==> config.mk <==
export PLATFORM = asap7
export DESIGN_NAME = dac_iq_stream_feeder
export DESIGN_NICKNAME = d
export VERILOG_FILES = /design/src/rtl/dac_iq_stream_feeder.sv
export SDC_FILE = /design/constraint.sdc
export NUM_CORES = 1
export LEC_CHECK = 0
export ABC_AREA = 1
export BUFFER_PORTS_ARGS = -buffer_cell BUFx2_ASAP7_75t_R
export CAP_MARGIN = 0
export CELL_PAD_IN_SITES_DETAIL_PLACEMENT = 1
export CELL_PAD_IN_SITES_GLOBAL_PLACEMENT = 2
export CORE_MARGIN = 1
export CORE_UTILIZATION = 42
export CORNER = BC
export DETAILED_ROUTE_END_ITERATION = 8
export PLACE_DENSITY = 0.85
export SKIP_LAST_GASP = 1
export SLEW_MARGIN = 5
export SYNTH_ARGS = -nofsm -noshare
export SYNTH_HDL_FRONTEND = slang
export SYNTH_SLANG_ARGS = --single-unit
==> constraint.sdc <==
# times in ps, capacitances in fF
create_clock -name in_clk_data -period 305 [get_ports in_clk_data]
set_input_delay 61 -clock in_clk_data [delete_from_list [all_inputs] [get_ports in_clk_data]]
set_output_delay 61 -clock in_clk_data [all_outputs]
set_load 5 [all_outputs]
==> src/rtl/dac_iq_stream_feeder.sv <==
`default_nettype none
// ============================================================================
// Module   : dac_iq_stream_feeder
// Brief    : AXIS IQ-pair FIFO feeder with round/saturate to offset-binary
//            DAC codes and DAC IQ-reset sequencing. Optional underflow
//            counter enabled by macro DAC_UNDERFLOW_COUNT_EN.
// Revision : 1.0
// ============================================================================
module dac_iq_stream_feeder #(
  parameter int INT_DAC_DATA_WIDTH  = 10,
  parameter int INT_AXIS_DATA_WIDTH = 32,
  parameter int INT_FIFO_DEPTH      = 8,
  parameter int INT_IQRST_CYCLES    = 4
) (
  input  logic                              in_clk_data,
  input  logic                              in_rstn,
  input  logic [INT_AXIS_DATA_WIDTH-1:0]    in_axis_tdata,
  input  logic                              in_axis_tvalid,
  output logic                              out_axis_tready,
  input  logic                              in_enable,
  input  logic                              in_dac_ready,
  output logic [INT_DAC_DATA_WIDTH-1:0]     out_dac_data_ch1,
  output logic [INT_DAC_DATA_WIDTH-1:0]     out_dac_data_ch2,
  output logic                              out_valid_ch1,
  output logic                              out_valid_ch2,
  output logic                              out_dac_rst,
  output logic                              out_underflow,
  output logic [$clog2(INT_FIFO_DEPTH):0]   out_fifo_level
`ifdef DAC_UNDERFLOW_COUNT_EN
  ,
  output logic [15:0]                       out_underflow_count
`endif
);

  localparam int W  = INT_DAC_DATA_WIDTH;
  localparam int AW = $clog2(INT_FIFO_DEPTH);
  localparam int LW = AW + 1;
  localparam int CW = (INT_IQRST_CYCLES > 1) ? $clog2(INT_IQRST_CYCLES) : 1;

  localparam logic [W-1:0]  C_MID      = {1'b1, {(W-1){1'b0}}};
  localparam logic [LW-1:0] C_FULL     = LW'(INT_FIFO_DEPTH);
  localparam logic [LW-1:0] C_HALF     = LW'(INT_FIFO_DEPTH / 2);
  localparam logic [CW-1:0] C_RST_LAST = CW'(INT_IQRST_CYCLES - 1);

  typedef enum logic [1:0] {ST_RST, ST_IDLE, ST_PRIME, ST_RUN} state_e;

  state_e            state_q, state_d;
  logic [CW-1:0]     rst_cnt_q, rst_cnt_d;
  logic [2*W-1:0]    mem_q [INT_FIFO_DEPTH];
  logic [AW-1:0]     wr_ptr_q, rd_ptr_q;
  logic [LW-1:0]     level_q;
  logic [2*W-1:0]    data_q;
  logic              valid_q;
  logic              underflow_q;

  logic [1:0][W-1:0] w_conv;
  logic              w_full, w_empty, w_active, w_flush;
  logic              w_push, w_pop, w_underflow;

  // Converted codes are what the FIFO stores, so the read side is a plain register.
  for (genvar h = 0; h < 2; h++) begin : g_half
    logic [15:0] s;
    assign s = in_axis_tdata[16*h +: 16];
    if (W == 16) begin : g_passthru
      assign w_conv[h] = {~s[15], s[14:0]};
    end else begin : g_round
      localparam logic [16:0] C_RND = 17'(1) << (15 - W);
      logic [16:0] r;
      logic [W-1:0] sat;
      logic unused_rnd;
      assign r          = {s[15], s} + C_RND;
      assign sat        = (!r[16] && r[15]) ? {1'b0, {(W-1){1'b1}}} : r[15:16-W];
      assign unused_rnd = ^r[15-W:0];
      assign w_conv[h]  = {~sat[W-1], sat[W-2:0]};
    end
  end

  assign w_full      = (level_q == C_FULL);
  assign w_empty     = (level_q == '0);
  assign w_active    = (state_q == ST_PRIME) || (state_q == ST_RUN);
  assign w_flush     = (state_q == ST_IDLE) || ((state_q != ST_RST) && !in_enable);
  assign w_push      = in_axis_tvalid && out_axis_tready && !w_flush;
  assign w_pop       = (state_q == ST_RUN) && in_enable && in_dac_ready && !w_empty;
  assign w_underflow = (state_q == ST_RUN) && in_enable && in_dac_ready && w_empty;

  always_comb begin
    state_d   = state_q;
    rst_cnt_d = rst_cnt_q;
    case (state_q)
      ST_RST: begin
        if (rst_cnt_q == C_RST_LAST) state_d = ST_IDLE;
        else                         rst_cnt_d = rst_cnt_q + 1'b1;
      end
      ST_IDLE:  if (in_enable) state_d = ST_PRIME;
      ST_PRIME: begin
        if (!in_enable)             state_d = ST_IDLE;
        else if (level_q >= C_HALF) state_d = ST_RUN;
      end
      ST_RUN:   if (!in_enable) state_d = ST_IDLE;
      default:  state_d = ST_IDLE;
    endcase
  end

  always_ff @(posedge in_clk_data or negedge in_rstn) begin
    if (!in_rstn) begin
      state_q     <= ST_RST;
      rst_cnt_q   <= '0;
      wr_ptr_q    <= '0;
      rd_ptr_q    <= '0;
      level_q     <= '0;
      data_q      <= {C_MID, C_MID};
      valid_q     <= 1'b0;
      underflow_q <= 1'b0;
    end else begin
      state_q     <= state_d;
      rst_cnt_q   <= rst_cnt_d;
      underflow_q <= w_underflow;
      if (w_flush) begin
        wr_ptr_q <= '0;
        rd_ptr_q <= '0;
        level_q  <= '0;
        data_q   <= {C_MID, C_MID};
        valid_q  <= 1'b0;
      end else begin
        if (w_push) wr_ptr_q <= wr_ptr_q + 1'b1;
        if (w_pop) begin
          rd_ptr_q <= rd_ptr_q + 1'b1;
          data_q   <= mem_q[rd_ptr_q];
        end
        level_q <= level_q + LW'(w_push) - LW'(w_pop);
        valid_q <= w_pop;
      end
    end
  end

  always_ff @(posedge in_clk_data) begin
    if (w_push) mem_q[wr_ptr_q] <= w_conv;
  end

`ifdef DAC_UNDERFLOW_COUNT_EN
  logic [15:0] uf_cnt_q;

  always_ff @(posedge in_clk_data or negedge in_rstn) begin
    if (!in_rstn) begin
      uf_cnt_q <= '0;
    end else if ((state_q == ST_IDLE) && (state_d == ST_PRIME)) begin
      uf_cnt_q <= '0;
    end else if (w_underflow && (uf_cnt_q != 16'hFFFF)) begin
      uf_cnt_q <= uf_cnt_q + 16'd1;
    end
  end

  assign out_underflow_count = uf_cnt_q;
`endif

  assign out_axis_tready  = w_active && !w_full;
  assign out_dac_rst      = (state_q == ST_RST);
  assign out_dac_data_ch1 = data_q[W-1:0];
  assign out_dac_data_ch2 = data_q[2*W-1:W];
  assign out_valid_ch1    = valid_q;
  assign out_valid_ch2    = valid_q;
  assign out_underflow    = underflow_q;
  assign out_fifo_level   = level_q;

endmodule
`default_nettype wire

* Yosys cells after proc, flatten, opt, wreduce, memory -nomap -nowiden
Memory sizes are Yosys's and may differ from the RTL's. Cells that the tools add are included.
Storage, ports and cells: RAM bits 160, word-level logic and storage cells 72, memories 1, flip-flop bits (word level) 36, output and inout port bits 29
Operators by class: mux-type cells 18, bitwise logic cells 3, $add $sub $neg 7, reductions and logical operators 25, $lt $le $gt $ge 1, equality and inequality tests 9
Memories:
- mem_q | words 8, width 20, read ports 1, clocked after memory_dff 0, wr ports 1, line 49 | logic [2*W-1:0] mem_q [INT_FIFO_DEPTH];
Operators with widths (number):
- $mux W20 | 2
- $add A16 B7 Y17 const B | 2
- $mux W10 | 2
- $mux W3 | 4
- $logic_and A1 B1 Y1 | 10
- $mux W2 | 5
- $pmux W2 S4 | 1
- $add A3 B1 Y3 const B | 2
- $eq A2 B2 Y1 const B | 3
- $logic_not A1 Y1 | 6
- $reduce_bool A2 Y1 | 3
- $add A4 B1 Y4 | 1
- $eq A4 B4 Y1 const B | 1
- $ge A4 B3 Y1 const B | 1
- $logic_not A4 Y1 | 1
- $mux W4 | 1
- $ne A2 B2 Y1 const B | 2
- $reduce_and A4 Y1 | 1
- $sub A4 B1 Y4 | 1
- $mux W1 | 3
- $ne A3 B2 Y1 const B | 1
- $not A1 Y1 | 3
- $add A2 B1 Y2 const B | 1
- $eq A2 B1 Y1 const B | 1
- 4 further kinds | 5

* Depth between registers and ports, before layout
Gate-level depths: netlist (run 1).
depth after elaboration 8, depth in mapped cells 11, gate-level depth less buffers 9

* Worst setup path after synthesis (run 1)
No wires, ideal clock.
kind register to register, start register level_q[3], in the netlist out_fifo_level[3], end register level_q[2], in the netlist out_fifo_level[2], cell stages (with the launch flop) 10, data arrival time 225.8 ps, slack 64.3 ps, path buffers 0, data required time 290.1 ps, clock period less this slack 240.7 ps, cell sequence DFFASRHQNx1 INVx2 NAND2x1 OA21x2 NAND3x2 AND2x2 OAI21x1 FAx1 OR2x2 AND3x1
On the way: word-level cells in the longest chain between the ends 8, elaborated cells on any way between the ends 11
Ends and longest elaborated chain:
- start: declaration | line 51 | logic [LW-1:0] level_q;
- start signal: assignment | line 130 | level_q <= level_q + LW'(w_push) - LW'(w_pop);
- $eq A4 B4 Y1 | line 78 | assign w_full = (level_q == C_FULL);
- $logic_not A1 Y1 | line 156 | assign out_axis_tready = w_active && !w_full;
- $logic_and A1 B1 Y1 | line 156
- via out_axis_tready | line 19 | output logic out_axis_tready,
- $logic_and A1 B1 Y1 (2 in series) | line 82 | assign w_push = in_axis_tvalid && out_axis_tready && !w_flush;
- $add A4 B1 Y4 | line 130
- $sub A4 B1 Y4 | line 130
- $mux W4 | line 118 | if (w_flush) begin
The timed path passes the listed nets, and every way through them passes these cells. A chain may end at the register's enable or synchronous reset.

* Worst setup path in the final report (run 1)
start register level_q[1], in the netlist out_fifo_level[1], end memory mem_q[3][13] (netlist bit)
On the way: word-level cells in the longest chain between the ends 7
Ends and longest elaborated chain:
- $eq A4 B4 Y1 | line 78
- $logic_not A1 Y1 | line 156
- $logic_and A1 B1 Y1 | line 156
- $logic_and A1 B1 Y1 (2 in series) | line 82
- $mux W1 | line 137 | if (w_push) mem_q[wr_ptr_q] <= w_conv;
- $mux W1 (not written as such) | line 137
- end: declaration | line 49
No other way between the ends.

==> impl_metrics.csv, run 1 <==
group,metric,value,unit
outcome,status,"completed",
clock_tree,ctsResizeCount,0,
clock_tree,clk_pin_slew,15,ps
clock_tree,ctsHoldBuffers,0,
clock_tree,numCtsBuffers,17,
sta,rsz0062_at_grt,"no",
die,chipHeight,20.3,um
sta,timing.final.hold_violations,0,
route,wl_m2,1.29,mm
die,initial_core_util,0.427,
worst_setup_path,reg2reg_to,"mem_q[3][13]",
route,wl_per_cell,2.38,um
route,first_pass_iters,4,
global_routing,grt_max_degree,43,
yosys,synth_cell_types,38,
final_layout,regArea,60.3,sq um
route,drtIter0Drc,176,
worst_setup_path,cp_cell_sequence,"NAND2x1 > OA21x2 > NAND3x2 > NOR2x2 > AND2x4 > INVx3 > AND2x4 > AOI21x1",
die,io_pins,66,
yosys,synth_most_common_cell,"DFFHQNx1",
sta,fmax,3830,MHz
power,power_density,16300,mW/mm^2
yosys,yosysSeqAreaShare,0.427,
final_layout,final_nets,1161,
clock_tree,clock_path_buffers,2,
yosys,yosysTopAreaCellShare,0.330,
worst_hold_path,hold_class,"input port to flop",
global_routing,grt_pass1_vias,8482,
sta,slew_viol_final,0,
worst_setup_path,crit_end,"mem_q[3][13]",
die,core,331,sq um
yosys,ys_ff_latch,196,
sta,slew_headroom,0.598,
worst_setup_path,regToRegStartpoint,"out_fifo_level[1]",
place,placed_area,150,sq um
sta,tightest_slew,129,ps
die,row_count,67,
clock_tree,cts_setup_buffers,0,
yosys,syn_area_per_cell,0.138,sq um
sta,whs,12.5,ps
yosys,yosys.area.top_type,"DFFHQNx1",
worst_setup_path,worst_path_max_delay_cell,"DFFASRHQNx1",
clock_tree,cts.sinks,196,
worst_setup_path,cp-end-kind,"flop",
worst_setup_path,path_max_fanout,15,
yosys,syn_area,141,sq um
sta,fin_crit,261,ps
sta,setup_viol,0,
worst_setup_path,r2r_slack,44,ps
route,viasPerCell,7.17,
place,hpwl,2.09,mm
sta,fin_crit_sh,0.857,
route,drc_errors,0,
place,portBuffers,55,
route,wl_m3,1.44,mm
worst_setup_path,cp-startpoint,"out_fifo_level[1]",
power,p_leak,106,nW
worst_setup_path,crit_top_cell,"AND2x4",
worst_setup_path,crit_type,"flop to flop",
final_layout,n_antenna_cell,0,
final_layout,fill_cells,2079,
final_layout,area_growth,9.80,%
worst_setup_path,cp_data_arrival_time,314,ps
route,m4_wirelength,252,um
clock_tree,clkLatencyLatePin,67,ps
global_routing,grt_pass1_wl,4.62,mm
sta,layout_setup_ws,43.6,ps
yosys,synthCells,1026,
job,cap_violations,0,
global_routing,grt.total_usage,0.0905,
yosys,ys.flop_type,"DFFHQNx1",
yosys,async_flop_share,0.184,
power,peakVddDrop,4790,uV
die,die_area,414,sq um
yosys,yosys-top-cells-area,"DFFHQNx1, AOI21x1, DFFASRHQNx1, AO21x1, AND2x2",
worst_setup_path,cp_data_required_time,357,ps
final_layout,multi_input_area,71.3,sq um
route,wl,3.02,mm
yosys,yosys_warnings,1,
clock_tree,htree_levels,4,
worst_setup_path,max_stage_delay,53,ps
worst_setup_path,ff2ff_path_depth,8,
sta,tns,0,ps
route,via_count,9105,
yosys,synth_common_cells,"DFFHQNx1, AOI21x1, AO21x1, AND2x2, INVx1",
place,globalplace.congestion,0.557,
final_layout,fin_area,155,sq um
global_routing,overflow,0,
place,pre_cts_slack,38.4,ps
route,ant_nets,0,
die,dieWidth,20.3,um
worst_setup_path,start_kind,"flop",
final_layout,drive_gt1_frac,0.332,
sta,clock_skew,5.04,ps
clock_tree,clockRootBuffer,"BUFx4",
clock_tree,cts_tree,"done",
## power breakdown
| group | leakage [nW] | internal [mW] | switching (mW) | total, mW |
|---|---|---|---|---|
| Sequential | 25.2 | 1.08 | 0.0563 | 1.14 |
| Clock | 4.75 | 0.403 | 0.390 | 0.793 |
| Combinational | 75.9 | 0.282 | 0.312 | 0.594 |
| Total | 106 | 1.77 | 0.759 | 2.53 |
## kinds of logic (layout without fill, tap and decap cells)
| kind of cell | Yosys count | after routing | share of synthesized area |
|---|---|---|---|
| other | 1 | 36 | 0.000309 |
| AND/OR/NAND/NOR | 280 | 280 | 0.197 |
| flip-flops | 196 | 196 | 0.427 |
| AO/OA/AOI/OAI | 370 | 370 | 0.281 |
| adder cells (fa/ha/maj) | 1 | 1 | 0.00144 |
| XOR/XNOR | 21 | 21 | 0.0238 |
| buffers and inverters | 157 | 232 | 0.0690 |
## worst min-delay path by stage
| stage | startpoint | endpoint | slack (ps) | cells after the start |
|---|---|---|---|---|
| after global routing | in_enable | state_q[1] | 10 | 2 |
| after floorplan | in_rstn | data_q[19] | 35 | 0 |
| after global placement | data_q[19] | data_q[19] | 40 | 1 |
| after detailed placement | data_q[19] | data_q[19] | 40 | 1 |
| final | in_enable | state_q[1] | 13 | 2 |
| after CTS | in_enable | state_q[1] | 12 | 2 |
## per-layer routing
layer | track usage | share of wire | up-vias
M5 | 0.0154 | 0.011 | 0
M4 | 0.0211 | 0.083 | 24
M6 | 0 | 0 | 0
M7 | 0 | 0 | -
M1 | - | - | 3534
M3 | 0.181 | 0.48 | 392
M2 | 0.223 | 0.43 | 5155
## critical path: cells and delay by family, from the launching register on
kind | cells | cell delay (ps)
buffers and inverters | 1 | 28
and+or+nand+nor | 5 | 120
DFF | 1 | 53
AOI/OAI and AO/OA | 2 | 32
## cell type report
type                       count  share of cell area
timing repair buffer         105              0.0559
clock buffer                  21              0.0266
inverter                      95              0.0276
tie                           36              0.0101
clock inverter                11             0.00695
tap                          134              0.0252
multi-input combinational    672               0.459
sequential                   196               0.389
## flip-flops by register name, summed over array words and instances, names as in the netlist
register and count:
out_valid_ch1 1, state_q 2, rd_ptr_q 3, rst_cnt_q 2
mem_q 160, out_underflow 1, out_fifo_level 4, wr_ptr_q 3
data_q 20
## metrics by stage
step	total power, mW	util	instances
finish	2.53	0.469	1270
global route	2.59	0.469	1270
CTS	2.53	0.469	1270
detailed placement	1.77	0.453	1238
global placement	1.76	0.453	1238
floorplan	1.67	-	1061
## cell usage in the layout (no fill, tap or decap), types with 3 or more instances in the layout
cell type	netlist	layout
OR2x2	5	5
NOR3x1	8	8
NAND3x1	8	8
TIEHIx1	1	36
AND3x1	12	12
AOI21x1	147	147
INVx4	1	3
OA21x2	35	35
BUFx6f	6	5
OA211x2	25	25
NOR2x2	10	10
OR4x1	3	3
BUFx10	0	16
INVx1	89	89
NAND2x2	3	3
AND2x4	21	21
AO21x1	120	120
AOI22x1	3	3
INVx5	0	7
AND2x2	107	107
INVx2	4	4
NOR2x1	50	50
NAND2x1	49	49
DFFHQNx1	160	160
BUFx3	17	45
BUFx2	33	55
DFFASRHQNx1	36	36
XOR2x2	20	20
OAI21x1	33	33
OA221x2	4	4
Note: power is estimated with default switching activity, not from simulation.
==> run 2: changes to the inputs <==
- CTS_CLUSTER_SIZE: default -> 24
- SETUP_SLACK_MARGIN: default -> 50.0
==> run 2 against run 1 <==
Compared with the run above:
- sequential power about the same
- register-to-register slack improved by 12 ps
- sequential share of layout area decreased by 0.15 points
- die area unchanged
- sequential cell count unchanged
- clock power hardly changed
- critical endpoint is now mem_q[6][1]
==> impl_metrics.csv, run 2 (synthesized netlist as in run 1, its figures left out) <==
group,metric,value,unit
power,peakVddDrop,4780,uV
clock_tree,cts_tree,"done",
die,chipHeight,20.3,um
global_routing,grt_max_degree,43,
clock_tree,cts.sinks,196,
clock_tree,clock_path_buffers,2,
clock_tree,clockRootBuffer,"BUFx4",
clock_tree,ctsHoldBuffers,0,
sta,slew_headroom,0.592,
job,cap_violations,0,
final_layout,fill_cells,2086,
sta,clock_skew,4.97,ps
final_layout,utilization,0.471,
worst_setup_path,path_buf_inv,2,
clock_tree,clk_pin_slew,15,ps
route,drtIter0Drc,158,
place,placed_cells,1238,
sta,fin_crit,249,ps
worst_setup_path,cp_cell_sequence,"NAND2x1 > OA21x2 > NAND3x2 > BUFx3 > NOR2x2 > AND3x2 > BUFx6f > NOR2x1 > AOI21x1",
final_layout,n_antenna_cell,0,
clock_tree,numCtsBuffers,17,
final_layout,regArea,60.3,sq um
route,wl,3.03,mm
worst_setup_path,crit_type,"flop to flop",
clock_tree,htree_levels,4,
sta,rsz0062_at_grt,"no",
route,ant_nets,0,
sta,timing.final.hold_violations,0,
route,wl_m2,1.28,mm
worst_setup_path,max_stage_delay,53,ps
final_layout,area_growth,10.2,%
place,globalplace.congestion,0.557,
final_layout,largest_reg_flops,160,
global_routing,grt.total_usage,0.0905,
worst_setup_path,cp_data_required_time,359,ps
sta,tightest_slew,130,ps
die,row_count,67,
worst_setup_path,crit_family,"simple AND/OR/NAND/NOR gates",
worst_setup_path,start_kind,"flop",
route,via_count,9085,
final_layout,drive_gt1_frac,0.338,
route,drc_errors,0,
final_layout,layout_commonest_cell,"DFFHQNx1",
route,wl_m3,1.45,mm
final_layout,layout_common_cells,"DFFHQNx1, AOI21x1, AO21x1",
worst_setup_path,cp_data_arrival_time,303,ps
route,viasPerCell,7.13,
sta,tns,0,ps
die,dieWidth,20.3,um
power,p_leak,107,nW
route,wl_per_cell,2.37,um
place,hpwl,2.09,mm
sta,fmax,4010,MHz
route,first_pass_iters,4,
place,pre_cts_slack,38.4,ps
sta,whs,12.4,ps
power,power_density,16300,mW/mm^2
worst_setup_path,worst_path_max_delay_cell,"DFFASRHQNx1",
worst_setup_path,cp-end-kind,"flop",
die,die_area,414,sq um
sta,fin_crit_sh,0.817,
outcome,status,"completed",
place,portBuffers,55,
sta,layout_setup_ws,55.9,ps
worst_setup_path,path_max_fanout,24,
final_layout,multi_input_area,71.3,sq um
global_routing,grt_pass1_vias,8485,
final_layout,fin_cells,1275,
route,m4_wirelength,260,um
die,core,331,sq um
die,initial_core_util,0.427,
global_routing,grt_pass1_wl,4.62,mm
sta,setup_viol,0,
worst_hold_path,hold_class,"input port to flop",
clock_tree,clkLatencyLatePin,66,ps
global_routing,overflow,0,
final_layout,final_nets,1166,
final_layout,regMostFlops,"mem_q",
die,io_pins,66,
sta,slew_viol_final,0,
## run 2: layout make-up
class	instances	area share
well taps	134	0.0251
flip-flops and latches	196	0.387
multi-input cells	672	0.458
repair buffers	110	0.0587
clock inverters	11	0.00692
inverters	95	0.0279
clock buffers	21	0.0265
tie cells	36	0.0101
## run 2: power breakdown
| group | total (mW) | switching [mW] | internal [mW] |
|---|---|---|---|
| Sequential | 1.14 | 0.0569 | 1.08 |
| Combinational | 0.600 | 0.314 | 0.287 |
| Clock | 0.792 | 0.390 | 0.403 |
## run 2: worst paths after layout
path,startpoint,end,slack [ps],cells past startpoint
worst max-delay path,out_fifo_level[1],mem_q[6][1],56,9
min in group asynchronous,in_rstn,data_q[4],15,1
worst max register to register,out_fifo_level[1],mem_q[6][1],56,9
max in group asynchronous,in_rstn,data_q[19],230,1
worst min register to register,data_q[19],data_q[19],40,1
worst min-delay path,in_enable,state_q[1],12,2
## run 2: what timing repair did
item	CTS	global route
cloned	0	0
setup buffers	0	5
pin swaps	0	3
endpoints found under the setup margin	3	50
resized for setup	1	7
## run 2: worst reg2reg max path: cells and delay by family (launching register included)
family / cells / stage delay [ps]
flops: 1 / 53
buf+inv: 2 / 45
simple gates: 5 / 106
compound gates: 2 / 35
## run 2: routing by layer
metal,vias up,track usage,part of all wire
M7,-,0,0
M6,0,0,0
M5,0,0.0154,0.012
M4,27,0.0211,0.086
M3,385,0.181,0.48
M2,5129,0.224,0.42
M1,3544,-,-
## run 2: metrics by stage
step	area, sq um	power, mW
2_1_floorplan	143	1.67
3_3_place_gp	150	1.76
3_5_place_dp	150	1.77
4_1_cts	155	2.53
5_1_grt	156	2.60
6_report	156	2.53
